===== config.mk =====
export PLATFORM = ihp-sg13g2
export DESIGN_NAME = seq_alu_flat
export DESIGN_NICKNAME = d
export VERILOG_FILES = /design/src/rtl/seq_alu_if.sv /design/src/rtl/seq_alu.sv /design/src/flat_wrapper.sv
export SDC_FILE = /design/constraint.sdc
export NUM_CORES = 1
export LEC_CHECK = 0
export ABC_CLOCK_PERIOD_IN_PS = 2500
export BUFFER_PORTS_ARGS = -buffer_cell sg13g2_buf_4
export CAP_MARGIN = 0
export CORE_UTILIZATION = 55
export DETAILED_ROUTE_END_ITERATION = 8
export GPL_ROUTABILITY_DRIVEN = 0
export PLACE_DENSITY = 0.75
export SKIP_LAST_GASP = 1
export SLEW_MARGIN = 25
export SYNTH_ARGS = -nofsm -noshare
export SYNTH_HDL_FRONTEND = slang
export SYNTH_SLANG_ARGS = --single-unit

===== constraint.sdc =====
create_clock -name clk -period 2.5 [get_ports clk]
set_clock_uncertainty 0.2 [all_clocks]
set_input_delay 0.375 -clock clk [delete_from_list [all_inputs] [get_ports clk]]
set_output_delay 0.375 -clock clk [all_outputs]
set_load 0.1 [all_outputs]

===== src/rtl/seq_alu_if.sv =====
// -----------------------------------------------------------------------------
// seq_alu_if
// Handshake and data bundle between a requester (the CPU controller) and the
// iterative ALU.
//   start   requester -> ALU  request, sampled only while the ALU is idle
//   select  requester -> ALU  3-bit opcode, latched with start
//   data1   requester -> ALU  operand A / value to shift
//   data2   requester -> ALU  operand B / signed shift-rotate amount
//   busy    ALU -> requester  high while an operation is executing
//   done    ALU -> requester  one-cycle pulse, result/zero freshly written
//   result  ALU -> requester  registered result, held until the next done
//   zero    ALU -> requester  registered, result == 0
//   result_hi ALU -> requester upper product half (only with SEQ_ALU_MULT_HI_EN)
// Optional feature macro: SEQ_ALU_MULT_HI_EN
// -----------------------------------------------------------------------------
interface seq_alu_if #(
    parameter int WIDTH     = 8,
    parameter int SEL_WIDTH = 3
);
    logic                 start;
    logic [SEL_WIDTH-1:0] select;
    logic [WIDTH-1:0]     data1;
    logic [WIDTH-1:0]     data2;
    logic                 busy;
    logic                 done;
    logic [WIDTH-1:0]     result;
    logic                 zero;
`ifdef SEQ_ALU_MULT_HI_EN
    logic [WIDTH-1:0]     result_hi;
`endif

    modport master (
        output start, select, data1, data2,
`ifdef SEQ_ALU_MULT_HI_EN
        input  result_hi,
`endif
        input  busy, done, result, zero
    );

    modport slave (
        input  start, select, data1, data2,
`ifdef SEQ_ALU_MULT_HI_EN
        output result_hi,
`endif
        output busy, done, result, zero
    );
endinterface


===== src/rtl/seq_alu.sv =====
// -----------------------------------------------------------------------------
// seq_alu
// Multi-cycle ALU. Logic ops and add finish in one step; multiply runs
// shift-and-add one bit per step; shifts and rotates move one bit per step.
// Ports:
//   clk   rising-edge clock
//   rst   asynchronous, active-high reset
//   bus   seq_alu_if slave modport (start/select/data1/data2 in,
//         busy/done/result/zero[/result_hi] out)
// Parameters:
//   WIDTH      data width, power of two, >= 4
//   SEL_WIDTH  opcode width (3)
// Optional feature macro: SEQ_ALU_MULT_HI_EN -- when defined, the upper half
// of the 2*WIDTH multiply product is returned on bus.result_hi (0 for every
// other opcode). When undefined the upper half is simply discarded.
// -----------------------------------------------------------------------------
module seq_alu #(
    parameter int WIDTH     = 8,
    parameter int SEL_WIDTH = 3
) (
    input logic        clk,
    input logic        rst,
    seq_alu_if.slave   bus
);
    localparam int SW = $clog2(WIDTH);   // bits for an in-range amount
    localparam int CW = SW + 1;          // step counter must hold WIDTH itself

    localparam logic [WIDTH-1:0] W_VAL = WIDTH[WIDTH-1:0];
    localparam logic [CW-1:0]    W_CNT = WIDTH[CW-1:0];
    localparam logic [CW-1:0]    ONE_CNT = {{(CW-1){1'b0}}, 1'b1};

    localparam logic [SEL_WIDTH-1:0] OP_FWD  = SEL_WIDTH'(0);
    localparam logic [SEL_WIDTH-1:0] OP_ADD  = SEL_WIDTH'(1);
    localparam logic [SEL_WIDTH-1:0] OP_AND  = SEL_WIDTH'(2);
    localparam logic [SEL_WIDTH-1:0] OP_OR   = SEL_WIDTH'(3);
    localparam logic [SEL_WIDTH-1:0] OP_MULT = SEL_WIDTH'(4);
    localparam logic [SEL_WIDTH-1:0] OP_SHL  = SEL_WIDTH'(5);
    localparam logic [SEL_WIDTH-1:0] OP_SHA  = SEL_WIDTH'(6);
    localparam logic [SEL_WIDTH-1:0] OP_ROT  = SEL_WIDTH'(7);

    typedef enum logic {IDLE, EXEC} state_t;

    state_t                state_reg,  state_next;
    logic [SEL_WIDTH-1:0]  op_reg,     op_next;
    logic [WIDTH-1:0]      a_reg,      a_next;
    logic [WIDTH-1:0]      b_reg,      b_next;
    logic [CW-1:0]         cnt_reg,    cnt_next;
    logic                  right_reg,  right_next;   // shift/rotate toward LSB
    logic                  hold_reg,   hold_next;    // zero amount: pass data1
    logic [WIDTH-1:0]      work_reg,   work_next;    // shift/rotate datapath
    logic [2*WIDTH-1:0]    prod_reg,   prod_next;    // multiply accumulator
    logic [2*WIDTH-1:0]    mcand_reg,  mcand_next;   // multiplicand, moves left
    logic [WIDTH-1:0]      mplier_reg, mplier_next;  // multiplier, moves right
    logic                  done_reg,   done_next;
    logic [WIDTH-1:0]      result_reg, result_next;
    logic                  zero_reg,   zero_next;
`ifdef SEQ_ALU_MULT_HI_EN
    logic [WIDTH-1:0]      hi_reg,     hi_next;
`endif

    // Shift amount decode from the live data2 bus; only used on acceptance.
    // Negating the most negative value wraps to itself, which read unsigned is
    // exactly the required magnitude 2^(WIDTH-1).
    logic [WIDTH-1:0] mag;
    logic [SW-1:0]    rot_amt;
    logic [CW-1:0]    shift_steps;
    logic [CW-1:0]    rot_steps;

    always_comb begin
        mag = bus.data2[WIDTH-1] ? (~bus.data2 + {{(WIDTH-1){1'b0}}, 1'b1})
                                 : bus.data2;
        rot_amt = mag[SW-1:0];   // mod WIDTH, WIDTH being a power of two
        if (mag >= W_VAL) begin
            shift_steps = W_CNT;   // WIDTH single-bit moves flush every bit
        end else if (mag == '0) begin
            shift_steps = ONE_CNT;
        end else begin
            shift_steps = mag[CW-1:0];
        end
        rot_steps = (rot_amt == '0) ? ONE_CNT : {1'b0, rot_amt};
    end

    // One-bit step networks for the shift/rotate datapath.
    logic [WIDTH-1:0] shl_v;
    logic [WIDTH-1:0] shr_v;
    logic [WIDTH-1:0] rol_v;
    logic [WIDTH-1:0] ror_v;
    logic             right_fill;

    // Arithmetic right shift keeps the MSB, which stays the original sign bit
    // across repeated single-bit steps.
    assign right_fill = (op_reg == OP_SHA) ? work_reg[WIDTH-1] : 1'b0;

    genvar gi;
    generate
        for (gi = 0; gi < WIDTH; gi++) begin : g_step
            if (gi == 0) begin : g_lsb
                assign shl_v[gi] = 1'b0;
                assign rol_v[gi] = work_reg[WIDTH-1];
            end else begin : g_up
                assign shl_v[gi] = work_reg[gi-1];
                assign rol_v[gi] = work_reg[gi-1];
            end
            if (gi == WIDTH-1) begin : g_msb
                assign shr_v[gi] = right_fill;
                assign ror_v[gi] = work_reg[0];
            end else begin : g_dn
                assign shr_v[gi] = work_reg[gi+1];
                assign ror_v[gi] = work_reg[gi+1];
            end
        end
    endgenerate

    // State and datapath registers.
    always_ff @(posedge clk or posedge rst) begin
        if (rst) begin
            state_reg  <= IDLE;
            op_reg     <= '0;
            a_reg      <= '0;
            b_reg      <= '0;
            cnt_reg    <= '0;
            right_reg  <= 1'b0;
            hold_reg   <= 1'b0;
            work_reg   <= '0;
            prod_reg   <= '0;
            mcand_reg  <= '0;
            mplier_reg <= '0;
            done_reg   <= 1'b0;
            result_reg <= '0;
            zero_reg   <= 1'b1;
`ifdef SEQ_ALU_MULT_HI_EN
            hi_reg     <= '0;
`endif
        end else begin
            state_reg  <= state_next;
            op_reg     <= op_next;
            a_reg      <= a_next;
            b_reg      <= b_next;
            cnt_reg    <= cnt_next;
            right_reg  <= right_next;
            hold_reg   <= hold_next;
            work_reg   <= work_next;
            prod_reg   <= prod_next;
            mcand_reg  <= mcand_next;
            mplier_reg <= mplier_next;
            done_reg   <= done_next;
            result_reg <= result_next;
            zero_reg   <= zero_next;
`ifdef SEQ_ALU_MULT_HI_EN
            hi_reg     <= hi_next;
`endif
        end
    end

    // Next-state and datapath update.
    logic [WIDTH-1:0]   final_val;
    logic [WIDTH-1:0]   work_step;
    logic [2*WIDTH-1:0] prod_step;

    always_comb begin
        state_next  = state_reg;
        op_next     = op_reg;
        a_next      = a_reg;
        b_next      = b_reg;
        cnt_next    = cnt_reg;
        right_next  = right_reg;
        hold_next   = hold_reg;
        work_next   = work_reg;
        prod_next   = prod_reg;
        mcand_next  = mcand_reg;
        mplier_next = mplier_reg;
        done_next   = 1'b0;
        result_next = result_reg;
        zero_next   = zero_reg;
`ifdef SEQ_ALU_MULT_HI_EN
        hi_next     = hi_reg;
`endif
        final_val   = '0;
        work_step   = work_reg;
        prod_step   = prod_reg;

        case (state_reg)
            IDLE: begin
                // Also reached in the done cycle, so a waiting request is
                // taken with no idle bubble.
                if (bus.start) begin
                    state_next  = EXEC;
                    op_next     = bus.select;
                    a_next      = bus.data1;
                    b_next      = bus.data2;
                    right_next  = bus.data2[WIDTH-1];
                    work_next   = bus.data1;
                    prod_next   = '0;
                    mcand_next  = {{WIDTH{1'b0}}, bus.data1};
                    mplier_next = bus.data2;
                    hold_next   = 1'b0;
                    case (bus.select)
                        OP_MULT: cnt_next = W_CNT;
                        OP_SHL, OP_SHA: begin
                            cnt_next  = shift_steps;
                            hold_next = (mag == '0);
                        end
                        OP_ROT: begin
                            cnt_next  = rot_steps;
                            hold_next = (rot_amt == '0);
                        end
                        default: cnt_next = ONE_CNT;
                    endcase
                end
            end

            EXEC: begin
                cnt_next = cnt_reg - ONE_CNT;
                case (op_reg)
                    OP_FWD: final_val = b_reg;
                    OP_ADD: final_val = a_reg + b_reg;
                    OP_AND: final_val = a_reg & b_reg;
                    OP_OR:  final_val = a_reg | b_reg;
                    OP_MULT: begin
                        prod_step   = prod_reg + (mplier_reg[0] ? mcand_reg : '0);
                        prod_next   = prod_step;
                        mcand_next  = mcand_reg << 1;
                        mplier_next = mplier_reg >> 1;
                        final_val   = prod_step[WIDTH-1:0];
                    end
                    OP_SHL, OP_SHA: begin
                        if (!hold_reg) begin
                            work_step = right_reg ? shr_v : shl_v;
                        end
                        work_next = work_step;
                        final_val = work_step;
                    end
                    default: begin   // OP_ROT
                        if (!hold_reg) begin
                            work_step = right_reg ? ror_v : rol_v;
                        end
                        work_next = work_step;
                        final_val = work_step;
                    end
                endcase

                if (cnt_reg == ONE_CNT) begin
                    state_next  = IDLE;
                    done_next   = 1'b1;
                    result_next = final_val;
                    zero_next   = (final_val == '0);
`ifdef SEQ_ALU_MULT_HI_EN
                    hi_next     = (op_reg == OP_MULT) ? prod_step[2*WIDTH-1:WIDTH] : '0;
`endif
                end
            end

            default: state_next = IDLE;
        endcase
    end

    assign bus.busy   = (state_reg == EXEC);
    assign bus.done   = done_reg;
    assign bus.result = result_reg;
    assign bus.zero   = zero_reg;
`ifdef SEQ_ALU_MULT_HI_EN
    assign bus.result_hi = hi_reg;
`endif

endmodule


===== src/flat_wrapper.sv =====
// flat-port wrapper written by rule: the top's interface ports become plain ports
module seq_alu_flat 
#(
    parameter int WIDTH     = 8,
    parameter int SEL_WIDTH = 3
)
  (clk, rst, bus_start, bus_select, bus_data1, bus_data2, bus_busy, bus_done, bus_result, bus_zero);
  seq_alu_if #(.WIDTH(WIDTH), .SEL_WIDTH(SEL_WIDTH)) bus_i ();
  input logic clk;
  input logic rst;
  input wire logic [$bits(bus_i.start)-1:0] bus_start;
  input wire logic [$bits(bus_i.select)-1:0] bus_select;
  input wire logic [$bits(bus_i.data1)-1:0] bus_data1;
  input wire logic [$bits(bus_i.data2)-1:0] bus_data2;
  output wire logic [$bits(bus_i.busy)-1:0] bus_busy;
  output wire logic [$bits(bus_i.done)-1:0] bus_done;
  output wire logic [$bits(bus_i.result)-1:0] bus_result;
  output wire logic [$bits(bus_i.zero)-1:0] bus_zero;
  assign bus_i.start = bus_start;
  assign bus_i.select = bus_select;
  assign bus_i.data1 = bus_data1;
  assign bus_i.data2 = bus_data2;
  assign bus_busy = bus_i.busy;
  assign bus_done = bus_i.done;
  assign bus_result = bus_i.result;
  assign bus_zero = bus_i.zero;
  seq_alu #(.WIDTH(WIDTH), .SEL_WIDTH(SEL_WIDTH)) u_core (.clk(clk), .rst(rst), .bus(bus_i));
endmodule

==> results.toml, run 1 <==
[outcome]
status = "finished, violations left"
violations = "fanout limit"

[timing]
rsz0062_at_grt = "false"
setup_tns_ps = 0
setup_viol = 0
max_freq_ghz = 0.5210
tightest_slew_ps = 388.8
min_period_ps = 1920
hold_viol = 0
slew_headroom_pct = 84.49
drv_fanout = 1
finalCritPeriodShare_pct = 76.78
report.final.slew_viol_count = 0

[route]
metal2Wirelength_um = 8351
drtAntennaViolNets = 0
drcViolationCount = 0
detail_route.wirelength_um = 16860
vias = 4361
wl_metal3_um = 7541
dr.pass1.iters = 4
routed_via_density = 6.825
drt_iter0_markers = 430
wire_per_inst_um = 26.39
wl_metal4_um = 943

[global_route]
overflow = 0
grt_antenna_before_repair = 0
first_global_vias = 4253
grt.total_usage_pct = 9.256
grt_pass1_wl_um = 27440
grt_max_degree = 17

[floorplanning]
die_w_um = 159.0
die_area_um2 = 25270
initial_core_util_pct = 56.65
core_area_um2 = 14920
num_rows = 32
tapCellCount = 0
io_pins = 33
fp.dieH_um = 159.0

[logic_synthesis]
avgSynthCellArea_um2 = 14.70
yosysUniqueCellTypes = 39
ys_seq_area_share_pct = 38.83
synth_flop_cell = "dfrbpq_1"
synth_nets = 597
synth_top_area_share_pct = 38.83
netlist_instances = 575
netlist_area_um2 = 8453
yosysTopAreaCell = "dfrbpq_1"
ys_ff_latch = 67
yosys-top-cells-area = "dfrbpq_1 (39%), a21oi_1 (7.2%), o21ai_1 (7.2%), mux2_1 (6.4%), nand2_1 (4.6%)"
synth_common_cells = "a21oi_1 (67), dfrbpq_1 (67), o21ai_1 (67)"
ys_warn_count = 1

[flow_run]
maxCapViolCount = 0

[final_layout]
drive_gt1_share_pct = 10.95
syn2layout_area_growth_pct = 8.779
n_antenna_cell = 0
layout.nets = 650
fin_area_um2 = 9195

[critical_path]
arrival_ps = 1940
timing.rr.end = "u_core.bus.zero"
crit_start = "u_core.mcand_reg[0]"
r2r_setup_slack_ps = 580
start_kind = "register"
rr_startpoint = "u_core.mcand_reg[0]"
cp-end-kind = "register"
crit_end = "u_core.bus.zero"
cp_max_fo = 5
critical_path_required_ps = 2520
critical_path_class = "reg2reg"
r2r.worst_path.cells = 9

[clock_tree]
clkLatencyLatePin_ps = 340
tritoncts = "built"
cts_max_path_buffers = 2
numCtsBuffers = 17
clockRootBuffer = "buf_4"
cts_sinks = 67
h-tree-depth = 4
clkSlewWorstSetupHoldPaths_ps = 40
postCtsSetupBuffers = 0

[power]
powerDensity_nw_per_um2 = 627.5
total_leakage_power_nw = 409.3
combPwrFrac_pct = 42.8
sw_frac_of_total_pct = 37.68
pwr-share-seq_pct = 42.8
p_clk_share_pct = 14.4
power_switching_mw = 2.174
p_int_mw = 3.595
irDropWorstVdd_mv = 14.32

[placed_design]
dpl_cell_area_um2 = 8700
io_buffers = 32
hpwl_um = 13080

[min_path]
hp-class = "in2reg"
## power by group through the flow
| stage | Combinational (mW) | Sequential [mW] | Clock, mW |
|---|---|---|---|
| after floorplan | 1.92 | 2.51 | 0 |
| after global placement | 2.37 | 2.47 | 0 |
| after detailed placement | 2.43 | 2.48 | 0 |
| after CTS | 2.45 | 2.47 | 0.837 |
| after global routing | 2.71 | 2.53 | 0.890 |
| final | 2.47 | 2.47 | 0.828 |
## per-layer routing
metal   track usage (%)  vias up  share of wire, %
Metal5                0        -              0.15
Metal2            23.59     2015                50
Metal4           0.1605        2               5.6
Metal1                -     2158                 -
Metal3            14.40      186                45
## cells in the final DEF (no fill, tap or decap), types with 3 or more instances in the layout
master,count
nor2_2,3
buf_8,16
mux2_2,3
a221oi_1,13
nor2b_1,20
a22oi_1,8
nand2_1,54
or4_1,3
buf_1,46
nor3_1,14
inv_1,26
nand2b_1,14
a21oi_1,67
o21ai_1,67
nand4_1,7
dfrbpq_1,67
or2_1,13
buf_4,33
nand3_1,10
xnor2_1,21
nor2_1,47
and2_1,20
a21o_1,7
mux2_1,30
nor4_1,6
## worst min-delay path by stage
stage,startpoint,to,slack (ps),cells after the start
2_1_floorplan,u_core.mplier_reg[2],u_core.mplier_reg[2],60,2
4_1_cts,bus_data1[1],u_core.a_reg[1],10,2
3_3_place_gp,u_core.mplier_reg[3],u_core.mplier_reg[3],70,2
5_1_grt,bus_data1[6],u_core.a_reg[6],0.9,2
6_report,bus_data2[3],u_core.b_reg[3],30,3
3_5_place_dp,u_core.mplier_reg[6],u_core.mplier_reg[6],80,2
## worst max-delay path: stages (launching register included)
cell      delay [ps]
dfrbpq_1         220
and2_1           140
a221oi_1         130
o21ai_1          310
mux2_1           230
mux2_1           120
o21ai_1           50
a221oi_1         140
nor4_2           180
a21oi_2           80
## timing repair
item                      in CTS  in global routing
resized for setup              0                  0
hold endpoints to repair       0                  2
hold buffers                   0                  2
## stage by stage
step	utilization, %	instances	setup slack [ps]	total power [mW]	hold WS [ps]
after global placement	58.30	607	649.4	4.836	70.53
after global routing	61.62	639	430.5	6.125	0.8815
final	61.62	639	580.4	5.770	29.89
after detailed placement	58.30	607	622.0	4.916	84.60
after floorplan	-	575	546.2	4.424	61.56
after CTS	61.41	637	604.3	5.753	14.83
## cell families after synthesis
| logic type | after synthesis | share of synthesized area, % |
|---|---|---|
| xor gates and xnor gates | 22 | 3.778 |
| and+or+nand+nor | 226 | 23.50 |
| DFF | 67 | 38.83 |
| AOI/OAI and AO/OA | 163 | 18.86 |
| muxes | 33 | 7.148 |
| buffers and inverters | 64 | 7.878 |
## area by class of cell
| type | count | area, um^2 |
|---|---|---|
| clock inverters | 13 | 70.76 |
| clock buffers | 17 | 391.9 |
| flip-flops and latches | 67 | 3282 |
| inverters | 16 | 96.16 |
| multi-input cells | 444 | 4505 |
| repair buffers | 82 | 849.1 |
| fillers | 791 | 5726 |
Note: power is estimated with default switching activity, not from simulation.
==> run 2, diff against run 1 <==
--- a/config.mk
+++ b/config.mk
@@ -5,7 +5,7 @@
 export SDC_FILE = /design/constraint.sdc
 export NUM_CORES = 1
 export LEC_CHECK = 0
-export ABC_CLOCK_PERIOD_IN_PS = 2500
+export ABC_CLOCK_PERIOD_IN_PS = 1850
 export BUFFER_PORTS_ARGS = -buffer_cell sg13g2_buf_4
 export CAP_MARGIN = 0
 export CORE_UTILIZATION = 55
==> constraint.sdc (replaced) <==
create_clock -name clk -period 1.85 [get_ports clk]
set_clock_uncertainty 0.2 [all_clocks]
set_input_delay 0.2775 -clock clk [delete_from_list [all_inputs] [get_ports clk]]
set_output_delay 0.2775 -clock clk [all_outputs]
set_load 0.1 [all_outputs]
==> run 2 against run 1 <==
The run still ends with fanout limit unresolved. Clock power up 35%. Hold slack better by 54 ps. Register-to-register slack worse by 530 ps. Via count up 5.0%. Combinational power up 44%. Critical path type unchanged. Largest power group is now combinational cells.
==> results.toml, run 2 (synthesized netlist as in run 1, its figures left out) <==
[floorplanning]
fp.dieH_um = 159.0
die_w_um = 159.0
core_area_um2 = 14920
initial_core_util_pct = 56.65
tapCellCount = 0
die_area_um2 = 25270
num_rows = 32
io_pins = 33

[critical_path]
rr_startpoint = "u_core.prod_reg[0]"
critical_path_required_ps = 1870
crit_family = "compound AO/OA/AOI/OAI gates"
start_kind = "register"
arrival_ps = 1820
slowest_stage = "dfrbpq_1"
critical_path_class = "reg2reg"
timing.rr.end = "u_core.bus.zero"
cp-end-kind = "register"
r2r_setup_slack_ps = 50
r2r.worst_path.cells = 10
cp_num_buf_inv = 1
max_stage_delay_ps = 210
crit_cells = 10
crit_chain = "and2_1 -> a221oi_1 -> o21ai_1 -> mux2_1 -> mux2_1 -> o21ai_1 -> a221oi_1 -> buf_2 -> nor4_2 -> a21oi_2"
cp_max_fo = 3

[final_layout]
fin_util_pct = 65.08
syn2layout_area_growth_pct = 14.87
drive_gt1_share_pct = 12.94
fin_cells = 680
final_cell_mix = "o21ai_1 (67), a21oi_1 (66), dfrbpq_1 (65)"
layout.nets = 691
fin_area_um2 = 9711
layout_commonest_cell = "o21ai_1"
n_antenna_cell = 0

[outcome]
status = "finished, violations left"
violations = "fanout limit"

[route]
wl_metal3_um = 7714
detail_route.wirelength_um = 17870
dr.pass1.iters = 5
wl_metal4_um = 1082
metal2Wirelength_um = 9039
routed_via_density = 6.732
drcViolationCount = 0
drtAntennaViolNets = 0
wire_per_inst_um = 26.28
drt_iter0_markers = 350
vias = 4578

[clock_tree]
clkLatencyLatePin_ps = 350
cts_max_path_buffers = 2
clockRootBuffer = "buf_4"
tritoncts = "built"
cts_sinks = 67
numCtsBuffers = 17
clkSlewWorstSetupHoldPaths_ps = 30
h-tree-depth = 4

[timing]
slew_headroom_pct = 86.03
hold_viol = 0
drv_fanout = 1
max_freq_ghz = 0.5558
min_period_ps = 1799
rsz0062_at_grt = "true"
tightest_slew_ps = 350.2
setup_tns_ps = 0
report.final.slew_viol_count = 0
finalCritPeriodShare_pct = 97.26
setup_viol = 0

[min_path]
worstHoldEndpoint = "u_core.mplier_reg[3]"
hold_path_depth = 2
hp-class = "reg2reg"
hold_start = "u_core.mplier_reg[3]"

[power]
irDropWorstVdd_mv = 14.11
power.total_mw = 7.989
powerDensity_nw_per_um2 = 822.7
total_leakage_power_nw = 386.7

[global_route]
grt.total_usage_pct = 9.824
grt_pass1_wl_um = 28920
first_global_vias = 4428
grt_max_degree = 17
overflow = 0
grt_antenna_before_repair = 0

[placed_design]
dp_cells = 625
io_buffers = 32
hpwl_um = 13690
dpl_cell_area_um2 = 8845

[flow_run]
maxCapViolCount = 0
[run 2: cell count changes in the layout (fill, tap and decap cells not counted), moves of 2 or more]
| cell | previous run | this run |
|---|---|---|
| buf_1 | 46 | 57 |
| buf_2 | 2 | 13 |
| dfrbpq_1 | 67 | 65 |
| dfrbpq_2 | 0 | 2 |
| dlygate4sd3_1 | 2 | 21 |
[run 2: cell type report]
class                           count  area, um^2
Multi-Input combinational cell    444        4525
Timing Repair Buffer              123        1339
Fill cell                         767        5211
Clock inverter                     13       70.76
Clock buffer                       17       391.9
Sequential cell                    67        3286
Inverter                           16       97.98
[run 2: worst reg2reg max path: cells and delay by family (launching register included)]
| kind | cells | stage delay [ps] |
|---|---|---|
| flops | 1 | 210 |
| simple gates | 2 | 300 |
| buf+inv | 1 | 120 |
| compound gates | 5 | 540 |
| mux | 2 | 310 |
[run 2: worst max-delay path by stage]
stage	from	endpoint
2_1_floorplan	u_core.bus.busy	u_core.bus.zero
3_3_place_gp	u_core.op_reg[0]	u_core.mplier_reg[5]
3_5_place_dp	u_core.op_reg[0]	u_core.mplier_reg[6]
4_1_cts	u_core.bus.busy	bus_busy
5_1_grt	u_core.prod_reg[0]	u_core.bus.zero
6_report	u_core.prod_reg[0]	u_core.bus.zero
[run 2: through the flow]
stage	setup WS [ps]	hold WS, ps
6_report	50.70	83.48
3_3_place_gp	90.76	75.11
3_5_place_dp	64.01	79.48
4_1_cts	29.89	88.72
2_1_floorplan	69.30	61.56
5_1_grt	-83.42	109.3
[run 2: layer usage]
metal	global-route usage (%)	up-vias	share of wire, %
Metal5	0	-	0.20
Metal4	0.1961	4	6.1
Metal3	14.76	198	43
Metal1	-	2246	-
Metal2	25.70	2130	51
[run 2: report_power, final]
part           total (mW)  internal [mW]  switching, mW
Sequential           3.32           2.84          0.478
Clock                1.12          0.673          0.443
Combinational        3.55           1.45           2.10
[run 2: timing repair]
action / 4_1_cts / 5_1_grt
endpoints found under the hold margin: 34 / 0
setup endpoints to repair: 1 / 17
cloned: 0 / 0
setup buffers: 0 / 4
gates resized for setup: 1 / 7
hold buffers: 21 / 0
pin swaps: 0 / 5
==> run 3, diff against run 2 <==
--- a/config.mk
+++ b/config.mk
@@ -11,6 +11,7 @@
 export CORE_UTILIZATION = 55
 export DETAILED_ROUTE_END_ITERATION = 8
 export GPL_ROUTABILITY_DRIVEN = 0
+export MAX_ROUTING_LAYER = Metal4
 export PLACE_DENSITY = 0.75
 export SKIP_LAST_GASP = 1
 export SLEW_MARGIN = 25
==> run 3 against run 2 <==
The flow still finishes with violations (fanout limit). Power fell by 0.18%. Largest cell class unchanged. Cell area did not move. Via count fell by 0.74%. Final cell count did not move. Sequential share of layout area did not move. Clock-buffer cell count did not move. Largest power group unchanged.
==> results.toml, run 3 (synthesized netlist as in run 1, its figures left out) <==
[route]
detail_route.wirelength_um = 17800
wl_metal3_um = 7717
wire_per_inst_um = 26.17
routed_via_density = 6.682
vias = 4544
drtAntennaViolNets = 0
drcViolationCount = 0
drt_iter0_markers = 365
wl_metal4_um = 1100
metal2Wirelength_um = 8980
dr.pass1.iters = 5

[critical_path]
cp-end-kind = "register"
crit_family = "compound AO/OA/AOI/OAI gates"
crit_chain = "and2_1 -> a221oi_1 -> o21ai_1 -> mux2_1 -> mux2_1 -> o21ai_1 -> a221oi_1 -> buf_2 -> nor4_2 -> a21oi_2"
start_kind = "register"
critical_path_required_ps = 1870
slowest_stage = "dfrbpq_1"
cp_max_fo = 3
cp_num_buf_inv = 1
arrival_ps = 1830
max_stage_delay_ps = 210
critical_path_class = "reg2reg"

[min_path]
hp-class = "reg2reg"

[clock_tree]
cts_sinks = 67
tritoncts = "built"
cts_max_path_buffers = 2
numCtsBuffers = 17
clockRootBuffer = "buf_4"
clkSlewWorstSetupHoldPaths_ps = 30
h-tree-depth = 4
clkLatencyLatePin_ps = 350

[final_layout]
final_cell_mix = "o21ai_1 (67), a21oi_1 (66), dfrbpq_1 (65)"
fin_cells = 680
layout.nets = 691
layout_commonest_cell = "o21ai_1"
fin_util_pct = 65.08
n_antenna_cell = 0
drive_gt1_share_pct = 12.94
fin_area_um2 = 9711
syn2layout_area_growth_pct = 14.87

[global_route]
overflow = 0
grt_antenna_before_repair = 0
grt.total_usage_pct = 13.68
grt_pass1_wl_um = 28990
grt_max_degree = 17
first_global_vias = 4440

[timing]
report.final.slew_viol_count = 0
timing.hold.ws_ps = 83.24
max_freq_ghz = 0.5549
min_period_ps = 1802
hold_viol = 0
slew_headroom_pct = 86.89
finalCritPeriodShare_pct = 97.41
setup_tns_ps = 0
tightest_slew_ps = 328.6
setup_slack_ps = 47.96
rsz0062_at_grt = "true"
setup_viol = 0
drv_fanout = 1

[power]
irDropWorstVdd_mv = 14.04
powerDensity_nw_per_um2 = 821.3
power.total_mw = 7.975
total_leakage_power_nw = 386.7

[placed_design]
io_buffers = 32
dpl_cell_area_um2 = 8845
hpwl_um = 13690
pre_cts_ws_ps = 64.01
dp_cells = 625

[floorplanning]
die_area_um2 = 25270
io_pins = 33
num_rows = 32
tapCellCount = 0
initial_core_util_pct = 56.65
fp.dieH_um = 159.0
die_w_um = 159.0
core_area_um2 = 14920

[flow_run]
maxCapViolCount = 0

[outcome]
status = "finished, violations left"
violations = "fanout limit"
## run 3: worst paths after layout
check | slack (ps) | end | depth (start not counted) | startpoint
max | 50 | u_core.bus.zero | 10 | u_core.prod_reg[0]
max reg2reg | 50 | u_core.bus.zero | 10 | u_core.prod_reg[0]
max in group asynchronous | 580 | u_core.cnt_reg[2] | 5 | rst
min in group asynchronous | 350 | u_core.op_reg[1] | 3 | rst
min reg2reg | 80 | u_core.mplier_reg[3] | 2 | u_core.mplier_reg[3]
min | 80 | u_core.mplier_reg[3] | 2 | u_core.mplier_reg[3]
## run 3: timing repair
action	in CTS	in global routing
setup buffers	0	4
gates resized for setup	1	7
hold endpoints to repair	34	0
hold buffers	21	0
endpoints found under the setup margin	1	18
pin swaps	0	5
## run 3: metal layers
layer   track usage [%]  part of all wire, %  up-vias
Metal5                -                    0        -
Metal4           0.1961                  6.2        0
Metal1                -                    -     2246
Metal2            25.89                   50     2097
Metal3            14.66                   43      201
## run 3: report_power, final
part	switching (mW)	total [mW]	internal (mW)
sequential	0.474	3.31	2.84
clock	0.443	1.12	0.674
combinational	2.09	3.54	1.45
## run 3: tightest hold or removal path: stages, from the launching register on
cell and delay [ps]:
dfrbpq_1 180, nand2_1 30, o21ai_1 40
## run 3: cell type report
cell class / count / area (um^2)
Timing Repair Buffer: 123 / 1339
Multi-Input combinational cell: 444 / 4525
Clock inverter: 13 / 70.76
Clock buffer: 17 / 391.9
Sequential cell: 67 / 3286
Fill cell: 767 / 5211
Inverter: 16 / 97.98
